### config.mk
export PLATFORM = ihp-sg13g2
export DESIGN_NAME = spi_cmd_ctrl
export DESIGN_NICKNAME = d
export VERILOG_FILES = /design/src/rtl/spi_cmd_ctrl.sv
export SDC_FILE = /design/constraint.sdc
export NUM_CORES = 1
export LEC_CHECK = 0
export BUFFER_PORTS_ARGS = -buffer_cell sg13g2_buf_2
export CAP_MARGIN = 0
export CORE_MARGIN = 35
export CORE_UTILIZATION = 30
export DETAILED_ROUTE_END_ITERATION = 12
export PLACE_DENSITY_LB_ADDON = 0.05
export SLEW_MARGIN = 30
export SYNTH_ARGS = -nofsm -noshare
export SYNTH_HDL_FRONTEND = slang
export SYNTH_SLANG_ARGS = --single-unit
### constraint.sdc
create_clock -name clk -period 1.58 [get_ports clk]
set_input_delay 0.237 -clock clk [delete_from_list [all_inputs] [get_ports clk]]
set_output_delay 0.237 -clock clk [all_outputs]
set_load 0.005 [all_outputs]
### src/rtl/spi_cmd_ctrl.sv
// Command sequencer between spi_slave and user logic: decodes 32-bit frames, updates registers, queues 24-bit replies.
// Optional build macro SPI_CMD_STATS_EN adds a frame counter and the 0x06 read-count opcode.
module spi_cmd_ctrl #(
   parameter int LED_W        = 16,
   parameter int RESP_TIMEOUT = 1024
) (
   input  logic             clk,
   input  logic             reset,
   input  logic             rd_data_available,
   input  logic [31:0]      rd_data,
   output logic             rd_ack,
   input  logic             wr_buffer_free,
   output logic             wr_en,
   output logic [23:0]      wr_data,
   output logic [LED_W-1:0] leds,
   output logic [15:0]      inv_reg,
   output logic             link_up,
   output logic             resp_dropped,
   output logic [2:0]       fsm_state
);

   localparam int TW = (RESP_TIMEOUT > 0) ? $clog2(RESP_TIMEOUT + 1) : 1;

   typedef enum logic [2:0] {
      IDLE      = 3'd0,
      LATCH     = 3'd1,
      ACK_WAIT  = 3'd2,
      RESP_WAIT = 3'd3,
      RESP      = 3'd4
   } state_t;

   state_t          state;
   logic [7:0]      op;
   logic [15:0]     payload;
   logic            pending;
   logic [23:0]     reply;
   logic [TW-1:0]   tmo;
   logic [15:0]     leds_ext;
   logic            cmd_reply;
   logic [15:0]     cmd_value;
   logic            unused_bits;

`ifdef SPI_CMD_STATS_EN
   logic [15:0]     frame_cnt;
   logic [15:0]     frame_next;
   // The 0x06 reply already counts the frame that asked for it.
   assign frame_next = frame_cnt + 16'd1;
`endif

   assign fsm_state   = state;
   assign unused_bits = ^rd_data[31:24];

   always_comb begin
      leds_ext = '0;
      leds_ext[LED_W-1:0] = leds;
   end

   // Reply decode; every replying opcode is gated by link_up.
   always_comb begin
      cmd_reply = 1'b0;
      cmd_value = '0;
      case (op)
         8'h02: begin cmd_reply = link_up; cmd_value = ~payload; end
         8'h03: begin cmd_reply = link_up; cmd_value = inv_reg;  end
         8'h04: begin cmd_reply = link_up; cmd_value = payload;  end
         8'h05: begin cmd_reply = link_up; cmd_value = leds_ext; end
`ifdef SPI_CMD_STATS_EN
         8'h06: begin cmd_reply = link_up; cmd_value = frame_next; end
`endif
         default: ;
      endcase
   end

   always_ff @(posedge clk) begin
      if (reset) begin
         state        <= IDLE;
         rd_ack       <= 1'b0;
         wr_en        <= 1'b0;
         wr_data      <= '0;
         leds         <= '0;
         inv_reg      <= '0;
         link_up      <= 1'b0;
         resp_dropped <= 1'b0;
         op           <= '0;
         payload      <= '0;
         pending      <= 1'b0;
         reply        <= '0;
         tmo          <= '0;
`ifdef SPI_CMD_STATS_EN
         frame_cnt    <= '0;
`endif
      end else begin
         rd_ack <= 1'b0;
         wr_en  <= 1'b0;
         case (state)
            IDLE: begin
               if (rd_data_available) begin
                  op      <= rd_data[7:0];
                  payload <= rd_data[23:8];
                  state   <= LATCH;
               end
            end
            LATCH: begin
               rd_ack  <= 1'b1;
               pending <= cmd_reply;
               reply   <= {op, cmd_value};
`ifdef SPI_CMD_STATS_EN
               frame_cnt <= frame_next;
`endif
               if (op == 8'h01) begin
                  link_up      <= 1'b1;
                  resp_dropped <= 1'b0;
               end
               if (link_up && op == 8'h02) inv_reg <= ~payload;
               if (link_up && op == 8'h04) leds    <= payload[LED_W-1:0];
               state <= ACK_WAIT;
            end
            // spi_slave holds the flag until its bit counter idles; waiting here avoids a double decode.
            ACK_WAIT: begin
               if (!rd_data_available) begin
                  tmo   <= TW'(RESP_TIMEOUT);
                  state <= pending ? RESP_WAIT : IDLE;
               end
            end
            RESP_WAIT: begin
               if (wr_buffer_free) begin
                  wr_en   <= 1'b1;
                  wr_data <= reply;
                  state   <= RESP;
               end else if (tmo == '0) begin
                  resp_dropped <= 1'b1;
                  state        <= IDLE;
               end else begin
                  tmo <= tmo - 1'b1;
               end
            end
            RESP:    state <= IDLE;
            default: state <= IDLE;
         endcase
      end
   end

endmodule

# Yosys cells after proc, flatten, opt, wreduce, memory -nomap -nowiden
# Index checks and enable logic that the tools add are counted.
# classes
add_sub_neg	1
n_eq_ne	15
mux	18
bitwise_logic	2
reduce_logical	16
# op_table
op	n
$pmux W16 S4	1
$mux W11	3
$pmux W11 S2	1
$eq A8 B2 Y1 const B	2
$eq A8 B3 Y1 const B	2
$not A16 Y16	1
$mux W3	4
$ne A2 B2 Y1 const B	6
$pmux W3 S4	1
$logic_not A11 Y1	1
$sub A11 B1 Y11 const B	1
$reduce_and A2 Y1	5
$eq A8 B1 Y1 const B	1
$reduce_and A4 Y1	2
$eq A3 B2 Y1 const B	2
$mux W1	6
$reduce_bool A2 Y1	2
$reduce_or A4 Y1	1
$eq A3 B1 Y1 const B	1
$logic_not A3 Y1	1
$ne A3 B3 Y1 const B	1
$reduce_and A3 Y1	1
$logic_and A1 B1 Y1	2
$mux W2	1
3 further kinds	3
# totals
ff_bits	123
input_bits	36
output_inout_bits	63
elab_cells	65

# Longest topological paths before layout
# logic_depth
ltp_word	4
mapped_depth	9
depth_no_buf	5

# Worst setup path before layout
# No wires, ideal clock.
# synth_path
path_type	register -> register
from	reg state[0] (netlist: fsm_state[0])
to	reg leds[10]
setup_ps	117
arrival_ps	1032
required_time_ps	1463
slack_ps	431
path_stages_with_launch	9
period_less_slack_ps	1149
cell_sequence	dfrbpq_1 -> buf_8 -> inv_1 -> nor4_2 -> nand4_1 -> buf_4 -> buf_8 -> mux2_1 -> and2_1
# synth_between
elab_chain_len	2
# synth_lines
item	line_no	rtl
start, declared	32	state_t state;
start signal, assigned	122	state <= pending ? RESP_WAIT : IDLE;
$eq A3 B1 Y1	95	case (state)
$reduce_and A2 Y1 (no line)	-	
end signal, assigned	115	if (link_up && op == 8'h04) leds <= payload[LED_W-1:0];
end, declared	15	output logic [LED_W-1:0] leds,
# Every way passes these cells.
# A chain may end at the register's enable or synchronous reset.

# Worst setup path in the final report
# layout_path
from	reg op[3]
to	reg inv_reg[13]
# layout_between
elab_chain_len	3
# layout_lines
item	line_no	rtl
start, declared	33	logic [7:0] op;
start signal, assigned	98	op <= rd_data[7:0];
$eq A8 B2 Y1	114	if (link_up && op == 8'h02) inv_reg <= ~payload;
$logic_and A1 B1 Y1	114	
$reduce_and A2 Y1 (no line)	-	
end signal, assigned	114	
end, declared	16	output logic [15:0] inv_reg,
# Every way passes these cells.

==> impl_metrics.yaml <==
outcome:
  outcome: "complete, but fails checks"
  violations: "fanout limit"
cells_and_area:
  nFillCells: 2367
  synthToLayoutAreaGrowth_pct: 28.4
  drive_above_1_share: 0.163
  fin_cells: 944
  num-nets-final: 977
  top_regs: "reply: 24 flops, wr_data: 24 flops"
  num_antenna_cells: 0
synth:
  netlist_instances: 659
  yosysSeqAreaShare: 0.543
  synth_xor_area_frac: 0
  synth_comb_area_leader: "simple AND/OR/NAND/NOR gates"
  synth_area_sq_um: 11100
  synth_compound_area_frac: 0.101
  synth_cell_type_count: 31
  muxShareOfSynthArea: 0.0523
  yosys_warnings: 1
  synth_area_per_cell_sq_um: 16.8
  synth.area.top_cells: "dfrbpq_1 (54%), nand2_1 (11%), a21oi_1 (6.9%)"
  ys_seq_elements: 123
  synth-simple-area-share: 0.238
  synth_top_area_frac: 0.543
  yosysTopAreaCell: "dfrbpq_1"
pwr:
  p_sw_mw: 1.48
  pwr-share-comb: 0.042
  pwr_density_cell_nw_per_um2: 627
  pwr-share-seq: 0.487
  pwr-share-clk: 0.471
  intPower_mw: 7.44
  swShare: 0.166
  vdd_ir_drop_max_v: 0.0143
  leakagePower_nw: 1440
floorplan:
  well_tap_count: 0
  dieArea_sq_um: 68800
  start_util: 0.306
  io_pins: 99
  dieHeight_microns: 262
  row_count: 50
  core_sq_um: 36300
  dieWidth_microns: 262
routing:
  wl_per_cell_microns: 27.8
  firstDrtPassIters: 4
  antenna_left: 0
  vias: 5076
  wirelength_microns: 26200
  vias_per_cell: 5.38
  drtIter0Drc: 158
  drcViolationCount: 0
grt:
  grt_overflow: 0
  grt_antenna_before_repair: 0
  grt_util_all_layers: 0.0512
  grt_max_degree: 17
  grt_pass1_wl_microns: 40000
  first_global_vias: 5592
setup_path:
  start_kind: "flop"
  critPathSlowestCell: "and4_1"
  critPathKind: "flop to flop"
  cp-end-kind: "flop"
  critPathLaunch: "op[3]"
  cp_cell_sequence: "nor4_2 > nor2b_2 > and4_1 > buf_1 > nor2_1 > nor3_1"
  r2r_start: "op[3]"
  path_buf_inv: 1
  cp.arrival_ns: 1.63
  slowest_delay_ns: 0.35
  crit_path_max_fanout: 8
  critPathTopFamily: "simple AND/OR/NAND/NOR gates"
  worst_ep_required_time_ns: 1.81
sta:
  drv_fanout: 1
  timing.hold.ws_ns: 0.0424
  tns_ns: 0
  tightest_slew_ns: 0.301
  slew_viol_final: 0
  fmax_mhz: 714
  worst_slack_ns: 0.180
  finalSetupViolCount: 0
  fin_crit_sh: 0.886
  rsz0062_at_grt: "no"
  finalHoldViolations: 0
  period_minus_slack_ns: 1.40
  slew_headroom: 0.880
  finClkSkew_ns: 0.00644
placement:
  gp_congestion: 0.513
  placedCellCount: 890
  pre_cts_slack_ns: 0.202
  dp_hpwl_microns: 20900
  io_buffers: 90
clocking:
  clock-sinks: 123
  postCtsSetupBuffers: 0
  cts_buffers: 49
  cts-root-buf: "buf_8"
  post_cts_resize_count: 0
  max-clock-path-buffers: 3
  cts_tree: "done"
  htreeDepth: 5
  hold_buffers: 0
  clk_latency_ns: 0.37
  clk_pin_slew_ns: 0.02
flow_run:
  drv_cap: 0
min_path:
  hp-start: "rd_data[11]"
  hp-class: "primary input to flop"
layout by cell type, fill, tap and decap left out, drive strengths merged:
cell / count
tiehi: 123
or4: 3
and2: 39
a21oi: 84
a21o: 3
a221oi: 4
nor2b: 8
nand4: 2
buf: 217
inv: 11
nand2b: 5
nor3: 23
and4: 1
nand3b: 2
dfrbpq: 123
or3: 3
nand3: 18
or2: 3
mux2: 32
o21ai: 9
nand2: 174
nor2: 32
a22oi: 17
nor4: 8
area by class of cell:
cell class	instances	area [sq um]	share of cell area
Multi-Input combinational cell	470	4350	0.305
Inverter	6	32.7	0.00229
Timing Repair Buffer	168	1420	0.0995
Clock inverter	5	27.2	0.00191
Tie cell	123	893	0.0627
Clock buffer	49	1500	0.106
Sequential cell	123	6030	0.423
power groups by stage:
stage                     Clock (mW)  Sequential, mW  Combinational [mW]
after global placement             0            4.38               0.374
after detailed placement           0            4.38               0.378
after CTS                       4.28            4.35               0.380
final                           4.20            4.35               0.376
after global routing            4.44            4.36               0.431
after floorplan                    0            4.36               0.281
worst reg2reg max path, stage delays in order, from the launching register on:
cell and delay [ns]:
dfrbpq_1 0.20, nor4_2 0.17, nor2b_2 0.19, and4_1 0.35
buf_1 0.20, nor2_1 0.06, nor3_1 0.10
layer usage:
layer	wire length [microns]	vias to the layer above	part of all wire	GRT usage
Metal2	13500	2279	0.52	0.119
Metal4	124	0	0.0047	0
Metal3	12600	31	0.48	0.0889
Metal1	-	2766	-	-
Metal5	0	-	0	0
synthesized netlist by cell type:
master,n
nand2_1,174
dfrbpq_1,123
a21oi_1,84
and2_1,39
mux2_1,32
nor2_1,31
buf_1,29
nor3_1,23
nand3_1,18
a22oi_1,17
buf_2,11
buf_8,11
o21ai_1,9
buf_4,8
nor2b_1,7
inv_1,6
nand2b_1,5
nor4_1,5
a221oi_1,4
a21o_1,3
nor4_2,3
or2_1,3
or3_1,3
nand3b_1,2
nand4_1,2
or4_2,2
and4_1,1
nor2_2,1
nor2b_2,1
or4_1,1
tiehi,1
stage by stage:
stage           util  total power [mW]  cell area, sq um
4_1_cts        0.393              9.01             14200
2_1_floorplan      -              4.64             12000
6_report       0.393              8.93             14200
3_5_place_dp   0.350              4.76             12700
3_3_place_gp   0.350              4.76             12700
5_1_grt        0.393              9.22             14200
worst paths after layout:
kind | endpoint | slack, ns | depth (start not counted)
setup / recovery | inv_reg[13] | 0.18 | 6
hold / removal | payload[3] | 0.04 | 3
setup reg to reg | inv_reg[13] | 0.18 | 6
hold reg to reg | wr_data[18] | 0.29 | 2
logic make-up (layout without fill, tap and decap cells):
group	Yosys count	after routing
and+or+nand+nor	321	321
DFF	123	123
AOI/OAI and AO/OA	117	117
buffers and inverters	65	228
muxes	32	32
other	1	123
No activity file was read; power rests on OpenSTA's default activity.
